### src/rtl/serial_eq_arbiter.sv
// Round-robin arbiter sharing one external XNOR cell between two requesters,
// running a bit-serial LSB-first W-bit equality compare and returning eq with a done pulse.
module serial_eq_arbiter #(
  parameter int W = 4
) (
  input  logic         clk,
  input  logic         reset,
  input  logic         req0,
  input  logic [W-1:0] a0,
  input  logic [W-1:0] b0,
  input  logic         req1,
  input  logic [W-1:0] a1,
  input  logic [W-1:0] b1,
  output logic         gnt0,
  output logic         gnt1,
  output logic         busy,
  output logic         done,
  output logic         eq,
  output logic         owner,
  output logic         xa,
  output logic         xb,
  input  logic         xf
);

  localparam int CW = (W > 1) ? $clog2(W) : 1;
  localparam logic [CW-1:0] CNT_LAST = CW'(W - 1);

  typedef enum logic [1:0] {
    S_IDLE    = 2'd0,
    S_COMPARE = 2'd1,
    S_DONE    = 2'd2
  } state_t;

  state_t        state_q, state_d;
  logic [W-1:0]  a_sh_q, a_sh_d;
  logic [W-1:0]  b_sh_q, b_sh_d;
  logic [CW-1:0] cnt_q, cnt_d;
  logic          acc_q, acc_d;
  logic          eq_q, eq_d;
  logic          done_q, done_d;
  logic          owner_q, owner_d;
  logic          last_owner_q, last_owner_d;
  logic          gnt0_q, gnt0_d;
  logic          gnt1_q, gnt1_d;

  // last_owner resets to 1 so requester 0 wins the first contested grant.
  always_ff @(posedge clk) begin
    if (reset) begin
      state_q      <= S_IDLE;
      a_sh_q       <= '0;
      b_sh_q       <= '0;
      cnt_q        <= '0;
      acc_q        <= 1'b1;
      eq_q         <= 1'b0;
      done_q       <= 1'b0;
      owner_q      <= 1'b0;
      last_owner_q <= 1'b1;
      gnt0_q       <= 1'b0;
      gnt1_q       <= 1'b0;
    end else begin
      state_q      <= state_d;
      a_sh_q       <= a_sh_d;
      b_sh_q       <= b_sh_d;
      cnt_q        <= cnt_d;
      acc_q        <= acc_d;
      eq_q         <= eq_d;
      done_q       <= done_d;
      owner_q      <= owner_d;
      last_owner_q <= last_owner_d;
      gnt0_q       <= gnt0_d;
      gnt1_q       <= gnt1_d;
    end
  end

  always_comb begin
    logic winner;
    winner       = 1'b0;
    state_d      = state_q;
    a_sh_d       = a_sh_q;
    b_sh_d       = b_sh_q;
    cnt_d        = cnt_q;
    acc_d        = acc_q;
    eq_d         = eq_q;
    done_d       = 1'b0;
    owner_d      = owner_q;
    last_owner_d = last_owner_q;
    gnt0_d       = 1'b0;
    gnt1_d       = 1'b0;
    xa           = 1'b0;
    xb           = 1'b0;

    unique case (state_q)
      S_IDLE: begin
        if (req0 || req1) begin
          // On contention the requester that did not win last time goes next.
          winner       = (req0 && req1) ? ~last_owner_q : req1;
          a_sh_d       = winner ? a1 : a0;
          b_sh_d       = winner ? b1 : b0;
          cnt_d        = '0;
          acc_d        = 1'b1;
          owner_d      = winner;
          last_owner_d = winner;
          gnt0_d       = ~winner;
          gnt1_d       = winner;
          state_d      = S_COMPARE;
        end
      end
      S_COMPARE: begin
        xa     = a_sh_q[0];
        xb     = b_sh_q[0];
        acc_d  = acc_q & xf;
        a_sh_d = a_sh_q >> 1;
        b_sh_d = b_sh_q >> 1;
        cnt_d  = cnt_q + CW'(1);
        // All W bits are always visited; a mismatch does not end the compare early.
        if (cnt_q == CNT_LAST) begin
          eq_d    = acc_q & xf;
          done_d  = 1'b1;
          state_d = S_DONE;
        end
      end
      S_DONE: begin
        state_d = S_IDLE;
      end
      default: begin
        state_d = S_IDLE;
      end
    endcase
  end

  assign gnt0  = gnt0_q;
  assign gnt1  = gnt1_q;
  assign busy  = (state_q != S_IDLE);
  assign done  = done_q;
  assign eq    = eq_q;
  assign owner = owner_q;

endmodule

### config.mk
export PLATFORM = asap7
export DESIGN_NAME = serial_eq_arbiter
export DESIGN_NICKNAME = d
export VERILOG_FILES = /design/src/rtl/serial_eq_arbiter.sv
export SDC_FILE = /design/constraint.sdc
export NUM_CORES = 1
export LEC_CHECK = 0
export BUFFER_PORTS_ARGS = -buffer_cell BUFx4_ASAP7_75t_R
export CAP_MARGIN = 20
export CORE_MARGIN = 1.5
export CORE_UTILIZATION = 47
export CORNER = TC
export CTS_CLUSTER_SIZE = 40
export DETAILED_ROUTE_END_ITERATION = 8
export GPL_ROUTABILITY_DRIVEN = 0
export GPL_TIMING_DRIVEN = 0
export PLACE_DENSITY = 0.74
export SKIP_CTS_REPAIR_TIMING = 1
export SYNTH_ARGS = -nofsm -noshare
export SYNTH_HDL_FRONTEND = slang
export SYNTH_SLANG_ARGS = --single-unit
### constraint.sdc
# times in ps, capacitances in fF
create_clock -name clk -period 235 [get_ports clk]
set_clock_uncertainty 20 [all_clocks]
set_input_delay 23.5 -clock clk [delete_from_list [all_inputs] [get_ports clk]]
set_output_delay 23.5 -clock clk [all_outputs]
set_load 0.5 [all_outputs]
---- After elaboration in Yosys (flattened, before gate mapping) ----
Cells that the tools add are included.
word-level totals
  bits in registers ....................... 19
  input bits .............................. 21
  logic and storage cells ................. 50
  output and inout bits ................... 8
operators by class
  bitwise logic cells ..................... 6
  eq/ne operators ......................... 4
  $add $sub $neg .......................... 1
  reduce and logical (&&, ||, !) cells .... 11
  muxes and demuxes ....................... 17
operators by type and width
  cell                                                 count
  two-way mux 4 bit                                    4
  one-hot mux 4 bit (2 select lines)                   2
  one-hot mux 2 bit (2 select lines)                   2
  AND reduction 2 bit                                  4
  two-way mux 2 bit                                    3
  two-way mux 1 bit                                    5
  inverter 1 bit                                       5
  != test 2 bit, second input constant                 2
  nonzero test 2 bit                                   2
  OR reduction 3 bit                                   1
  adder 2 x 1 -> 2 bit, second input constant          1
  equality test 2 x 1 -> 1 bit, second input constant  1
  equality test 2 bit, second input constant           1
  zero test 2 bit                                      1
  one-hot mux 1 bit (2 select lines)                   1
  OR reduction 2 bit                                   1
  AND 1 bit                                            1
  logical AND 1 bit                                    1
  logical OR 1 bit                                     1

---- Depth between registers and ports, before layout ----
Gate-level depths: netlist of the first run.
  word-level depth ........................ 5
  depth in mapped cells ................... 5
  gate-level depth less buffers ........... 4

---- Worst setup path after synthesis of the first run ----
Ideal clock, no wire load.
  kind .................................... reg2reg
  start point ............................. register state_q[0]
  end point ............................... register eq_q, in the netlist eq
  data arrival time ....................... 192.0 ps
  clock period less this slack ............ 233.0 ps
  library setup time ...................... 21.0 ps
  slack ................................... 2.0 ps
  cell stages (with the launch flop) ...... 5
  cell sequence ........................... DFFHQNx1 -> INVx2 -> NAND2x1 -> OR5x1 -> AOI21x1
between the ends
  longest elaborated chain between the ends .. 2
RTL lines
  what                           RTL line  RTL
  from (decl)                    34        state_t state_q, state_d;
  from (signal assigned)         61        state_q <= state_d;
  equality test 2 x 1 -> 1 bit   92        unique case (state_q)
  AND reduction 2 bit (no line)  --
  to (signal assigned)           66        eq_q <= eq_d;
  to (decl)                      39        logic eq_q, eq_d;
Every way passes these cells.
A chain may end at the register's enable or synchronous reset.

---- Worst setup path in the final report of the first run ----
  start point ............................. register state_q[0]
  end point ............................... output xa
between the ends
  longest elaborated chain between the ends .. 2
RTL lines
  what                          RTL line  RTL
  equality test 2 x 1 -> 1 bit  92
  two-way mux 1 bit             92
  to (decl)                     20        output logic xa,
Every way passes these cells.

==> impl_metrics.py, run 1 <==
metrics = {
    "run_status": {
        "outcome": "finished, violations left",
        "violations": "negative setup slack",
    },
    "sta": {
        "worst_slew_margin_rel_pct": 73.9,
        "final_min_period_over_clock_period_pct": 104,
        "unrepaired_setup_endpoints_after_global_routing": "yes",
        "timing.final.max_slew_violations": 0,
        "max_slew.worst_pin.slew_ps": 83.4,
        "layout_min_cycle_time_ps": 244,
        "fmaxAchievable_ghz": 4.09,
        "setup_violations": 10,
        "timing_hold_violations_final": 0,
        "worst_path_setup_slack_after_routing_ps": -9.38,
    },
    "power_and_ir_drop": {
        "leakage_nw": 18.3,
        "vdd_ir_drop_max_mv": 9.12,
        "p_sw_w": 0.0000589,
        "combinational_group_share_of_total_power_pct": 21.6,
        "power_frac_seq_pct": 42.9,
        "power_density_nw_per_um2": 12400,
        "switching_share_pct": 23.6,
        "p_int_w": 0.000190,
        "total_power_w": 0.000249,
        "clock_power_share_pct": 35.4,
    },
    "setup_path": {
        "worst_path_dominant_cell_family": "flip-flops",
        "setup.worst_path.start": "state_q[0]",
        "worstPathRequired_ps": 192,
        "setup.reg_to_reg.worst_slack_ps": -8,
        "start_to_end_type_of_the_worst_setup_path": "register to primary output",
        "cp_num_cells": 3,
        "timing.critical_path.slowest_stage_cell": "DFFHQNx2",
        "critical_path.reg2reg.startpoint": "state_q[0]",
        "endpoint_kind": "primary output",
        "critical_path.endpoint": "xa",
        "slowest_delay_ps": 85,
        "critical_path.cell_chain": "INVx3 > AND3x1 > BUFx4f",
        "crit_fanout": 6,
        "timing.reg2reg.worst_path_depth": 4,
        "worst_setup_path_start_kind": "register",
        "worst-endpoint-arrival_ps": 201,
        "regToRegEndpoint": "a_sh_q[3]",
        "crit_buf_inv": 2,
    },
    "detailed_routing": {
        "drt-vias-per-instance": 6.11,
        "route.detailed.drc": 0,
        "via_count": 1161,
        "drtPass1Iterations": 4,
        "post_detailed_route_wirelength_per_cell_microns": 1.66,
        "route.final.wire_length_microns": 316,
        "drt-initial-drc-count": 30,
        "detail-route-antenna-nets": 0,
    },
    "die": {
        "design.die.area_sq_um": 71.2,
        "placement_rows": 19,
        "die-height_microns": 8.44,
        "design.core.area_sq_um": 27.7,
        "die_width_microns": 8.44,
        "initial_utilization_pct": 50.2,
        "floorplan.io_pins": 29,
    },
    "job": {
        "max_cap_viol_count": 0,
    },
    "cells_and_area": {
        "final_layout_size_suffix_gt1_share_pct": 57.2,
        "areaGrowthSynthToFinish_pct": 44.4,
        "most_common_cell_after_layout_fill_and_taps_aside": "BUFx4",
        "mostFrequentLayoutCells": "BUFx4 (24), INVx1 (19), DFFHQNx1 (17), BUFx2 (14), BUFx3 (10)",
        "antenna-diode-count": 0,
        "finish.net_count": 174,
    },
    "cts": {
        "number_of_buffers_between_clock_root_and_the_deepest_sink": 2,
        "clkSinkCount": 19,
        "cts_root_buffer": "BUFx2",
        "cts-buffers-inserted": 3,
        "clk-insertion-delay-late_ps": 48,
        "cts_tree": "done",
        "clock_pin_transition_on_the_worst_setup_and_hold_timing_paths_ps": 37,
        "cts_htree_levels": 1,
    },
    "synthesis": {
        "synthTopCellsByArea": "DFFHQNx1 (40%), AO221x2 (6.9%), OA211x2 (6.7%)",
        "netlist_area_sq_um": 13.9,
        "yosys.area.top_type": "DFFHQNx1",
        "synth-warning-count": 1,
        "synth_cell_type_count": 26,
        "postSynthRegisterBits": 19,
        "postSynthNetCount": 123,
        "synthCells": 102,
        "synthArstFlopShare_pct": 0,
        "synth_sequential_area_ratio_pct": 39.8,
        "synth_area_per_cell_sq_um": 0.136,
        "synth_top_area_share_pct": 39.8,
        "synth_top_flop_cell": "DFFHQNx1",
    },
    "hold_path": {
        "hp-class": "primary input to register",
    },
    "global_route": {
        "globalRouteOverflowTotal": 0,
        "first_global_vias": 1009,
        "grt_start_max_net_pins": 13,
        "grt_first_pass_wirelength_microns": 441,
        "track_usage_pct": 5.01,
    },
    "place": {
        "post-place-ws_ps": -16.2,
        "detailed_place_hpwl_microns": 226,
        "place.port_buffers": 26,
    },
}
-- cells by family (layout without fill, tap and decap cells) --
kind of cell / Yosys count / count (layout) / synth area share [%]
DFF: 19 / 19 / 39.8
and+or+nand+nor: 19 / 19 / 15.5
buffers and inverters: 25 / 75 / 10.4
AOI/OAI and AO/OA: 39 / 39 / 34.3
-- area by class of cell --
class,count,area [sq um]
Tap cell,38,1.11
Timing Repair inverter,1,0.0437
Timing Repair Buffer,45,4.20
Fill cell,151,7.61
Sequential cell,19,5.57
Clock buffer,4,0.656
Inverter,20,0.933
Multi-Input combinational cell,58,6.98
Buffer,5,0.598
-- stage by stage --
step	TNS (ps)	util (%)	hold slack, ps	cell area [sq um]	cells
after floorplan	0	-	17.4	13.9	102
after CTS	-192	66.2	-32.6	18.3	170
after detailed placement	-101	63.8	26.6	17.7	166
final	-56.0	72.5	2.97	20.1	190
after global placement	-93.7	63.8	26.2	17.7	166
after global routing	-134	72.5	1.30	20.1	190
-- cells in the mapped netlist (2+ instances only) --
cell type / number
DFFHQNx1: 19
INVx1: 18
OA211x2: 8
OA21x2: 8
AO221x2: 6
AO32x1: 6
AND3x1: 5
NAND2x1: 5
AOI21x1: 4
AND2x2: 2
AO21x1: 2
BUFx2: 2
BUFx6f: 2
NOR2x1: 2
OAI21x1: 2
-- power groups by stage --
stage / logic (W) / clock network [W] / registers, W
2_1_floorplan: 0.0000318 / 0 / 0.000111
6_report: 0.0000540 / 0.0000884 / 0.000107
4_1_cts: 0.0000467 / 0.0000895 / 0.000107
3_5_place_dp: 0.0000465 / 0 / 0.000111
5_1_grt: 0.0000561 / 0.0000924 / 0.000107
3_3_place_gp: 0.0000461 / 0 / 0.000111
-- layer usage --
layer | GRT usage, % | wire length (microns)
M3 | 9.53 | 149
M7 | 0 | 0
M2 | 9.56 | 111
M5 | 3.37 | 28
M6 | 0 | 0
M4 | 2.31 | 27
-- worst min-delay path, stage by stage --
cell and delay [ps]:
BUFx2 15, BUFx4 24, AO222x2 28
-- worst min-delay path by stage --
stage | from | end | cells after the start
2_1_floorplan | a1[3] | a_sh_q[3] | 1
3_3_place_gp | reset | eq | 2
3_5_place_dp | reset | eq | 2
4_1_cts | reset | eq | 2
5_1_grt | a0[3] | a_sh_q[3] | 3
6_report | a0[3] | a_sh_q[3] | 3
-- registers in the layout, summed over array words and instances, names as in the netlist --
name and flops:
cnt_q 2, owner 1, done 1, gnt0 1
acc_q 1, last_owner_q 1, gnt1 1, state_q 2
b_sh_q 4, eq 1, a_sh_q 4
Note: power is estimated with default switching activity, not from simulation.
==> run 2, diff against run 1 <==
Settings changed: CORE_ASPECT_RATIO from default to 1.5, MAX_ROUTING_LAYER from default to M5, SKIP_LAST_GASP from default to 1.
==> run 2 against run 1 <==
  * Largest cell class unchanged
  * Maximum frequency is 3.8% higher
  * The run still ends with negative setup slack unresolved
  * Clock power decreased by 48%
  * Hold slack got worse by 1.1 ps
  * Non-clock buffer count down 1
  * Largest power group unchanged
  * Highest routed layer unchanged
==> impl_metrics.py, run 2 (synthesis results as in run 1) <==
metrics = {
    "sta": {
        "worst_slew_margin_rel_pct": 76.0,
        "timing_hold_violations_final": 0,
        "unrepaired_setup_endpoints_after_global_routing": "yes",
        "setup_violations": 1,
        "final_min_period_over_clock_period_pct": 100,
        "layout_min_cycle_time_ps": 236,
        "max_slew.worst_pin.slew_ps": 76.7,
        "fmaxAchievable_ghz": 4.25,
        "worst_path_setup_slack_after_routing_ps": -0.511,
        "timing.final.max_slew_violations": 0,
        "finalSetupTns_ps": -0.511,
    },
    "run_status": {
        "violations": "negative setup slack",
        "outcome": "finished, violations left",
    },
    "hold_path": {
        "hp-class": "primary input to register",
        "min_path_cells": 4,
    },
    "die": {
        "placement_rows": 24,
        "initial_utilization_pct": 48.5,
        "design.core.area_sq_um": 28.7,
        "design.die.area_sq_um": 71.9,
        "floorplan.io_pins": 29,
        "die_width_microns": 7.44,
        "die-height_microns": 9.66,
    },
    "power_and_ir_drop": {
        "leakage_nw": 17.5,
        "vdd_ir_drop_max_mv": 4.45,
        "total_power_w": 0.000208,
        "power_density_nw_per_um2": 10400,
    },
    "cts": {
        "number_of_buffers_between_clock_root_and_the_deepest_sink": 2,
        "cts_htree_levels": 1,
        "cts-buffers-inserted": 3,
        "cts_root_buffer": "BUFx2",
        "clkSinkCount": 19,
        "clk-insertion-delay-late_ps": 45,
        "clock_pin_transition_on_the_worst_setup_and_hold_timing_paths_ps": 32,
        "cts_tree": "done",
    },
    "cells_and_area": {
        "biggestRegsByFlops": "a_sh_q (4), b_sh_q (4)",
        "layout.core_utilization_pct": 69.6,
        "finish.net_count": 173,
        "most_common_cell_after_layout_fill_and_taps_aside": "BUFx4",
        "areaGrowthSynthToFinish_pct": 43.5,
        "antenna-diode-count": 0,
        "final_layout_size_suffix_gt1_share_pct": 57.0,
        "instances_no_fill": 199,
        "mostFrequentLayoutCells": "BUFx4 (25), INVx1 (18), DFFHQNx1 (18), BUFx2 (13), BUFx3 (11)",
    },
    "detailed_routing": {
        "drt-initial-drc-count": 56,
        "drtPass1Iterations": 4,
        "post_detailed_route_wirelength_per_cell_microns": 1.46,
        "via_count": 1112,
        "route.detailed.drc": 0,
        "detail-route-antenna-nets": 0,
        "route.final.wire_length_microns": 290,
        "drt-vias-per-instance": 5.59,
    },
    "setup_path": {
        "crit_fanout": 10,
        "worst-endpoint-arrival_ps": 192,
        "start_to_end_type_of_the_worst_setup_path": "register to primary output",
        "endpoint_kind": "primary output",
        "worstPathRequired_ps": 192,
        "worst_setup_path_start_kind": "register",
        "timing.reg2reg.worst_path_depth": 4,
    },
    "place": {
        "detailed_place_hpwl_microns": 217,
        "placed_cells": 176,
        "place.port_buffers": 26,
        "post-place-ws_ps": -15.7,
    },
    "global_route": {
        "grt_first_pass_wirelength_microns": 440,
        "first_global_vias": 1124,
        "track_usage_pct": 5.96,
        "grt_start_max_net_pins": 11,
        "globalRouteOverflowTotal": 0,
    },
    "job": {
        "max_cap_viol_count": 0,
    },
}
-- run 2: where the power goes --
group	switching, W	internal [W]
Sequential	0.00000361	0.000103
Clock	0.0000290	0.0000174
Combinational	0.0000220	0.0000326
Total	0.0000546	0.000153
-- run 2: layer usage --
layer / up-vias / wire (microns) / track usage (%)
M1: 467 / - / -
M2: 577 / 101 / 8.30
M3: 48 / 149 / 10.0
M4: 20 / 18 / 1.40
M5: 0 / 20 / 2.54
M6: 0 / 0 / -
M7: - / 0 / -
-- run 2: worst max-delay path, stage by stage, from the launching register on --
cell,delay [ps]
DFFHQNx1,61
BUFx2,34
AND3x1,29
BUFx4,23
-- run 2: through the flow --
step	hold WS, ps	cell area (sq um)
after floorplan	17.4	13.9
after global placement	25.8	18.0
after detailed placement	25.9	18.0
after CTS	-28.8	18.3
after global routing	1.85	20.0
final	1.88	20.0
-- run 2: final cells by class --
cell class | instances | area [sq um]
buffer | 5 | 0.525
multi-input combinational | 58 | 6.98
clock buffer | 4 | 0.292
inverter | 20 | 0.948
sequential | 19 | 5.55
timing repair inverter | 1 | 0.0583
tap | 48 | 1.40
timing repair buffer | 44 | 4.20
fill | 151 | 8.73
-- run 2: worst paths after layout --
| path | from | slack, ps | end |
|---|---|---|---|
| max reg2reg | state_q[0] | 4 | a_sh_q[3] |
| min reg2reg | acc_q | 31 | acc_q |
| min | reset | 2 | b_sh_q[3] |
| max | state_q[1] | -0.5 | xb |
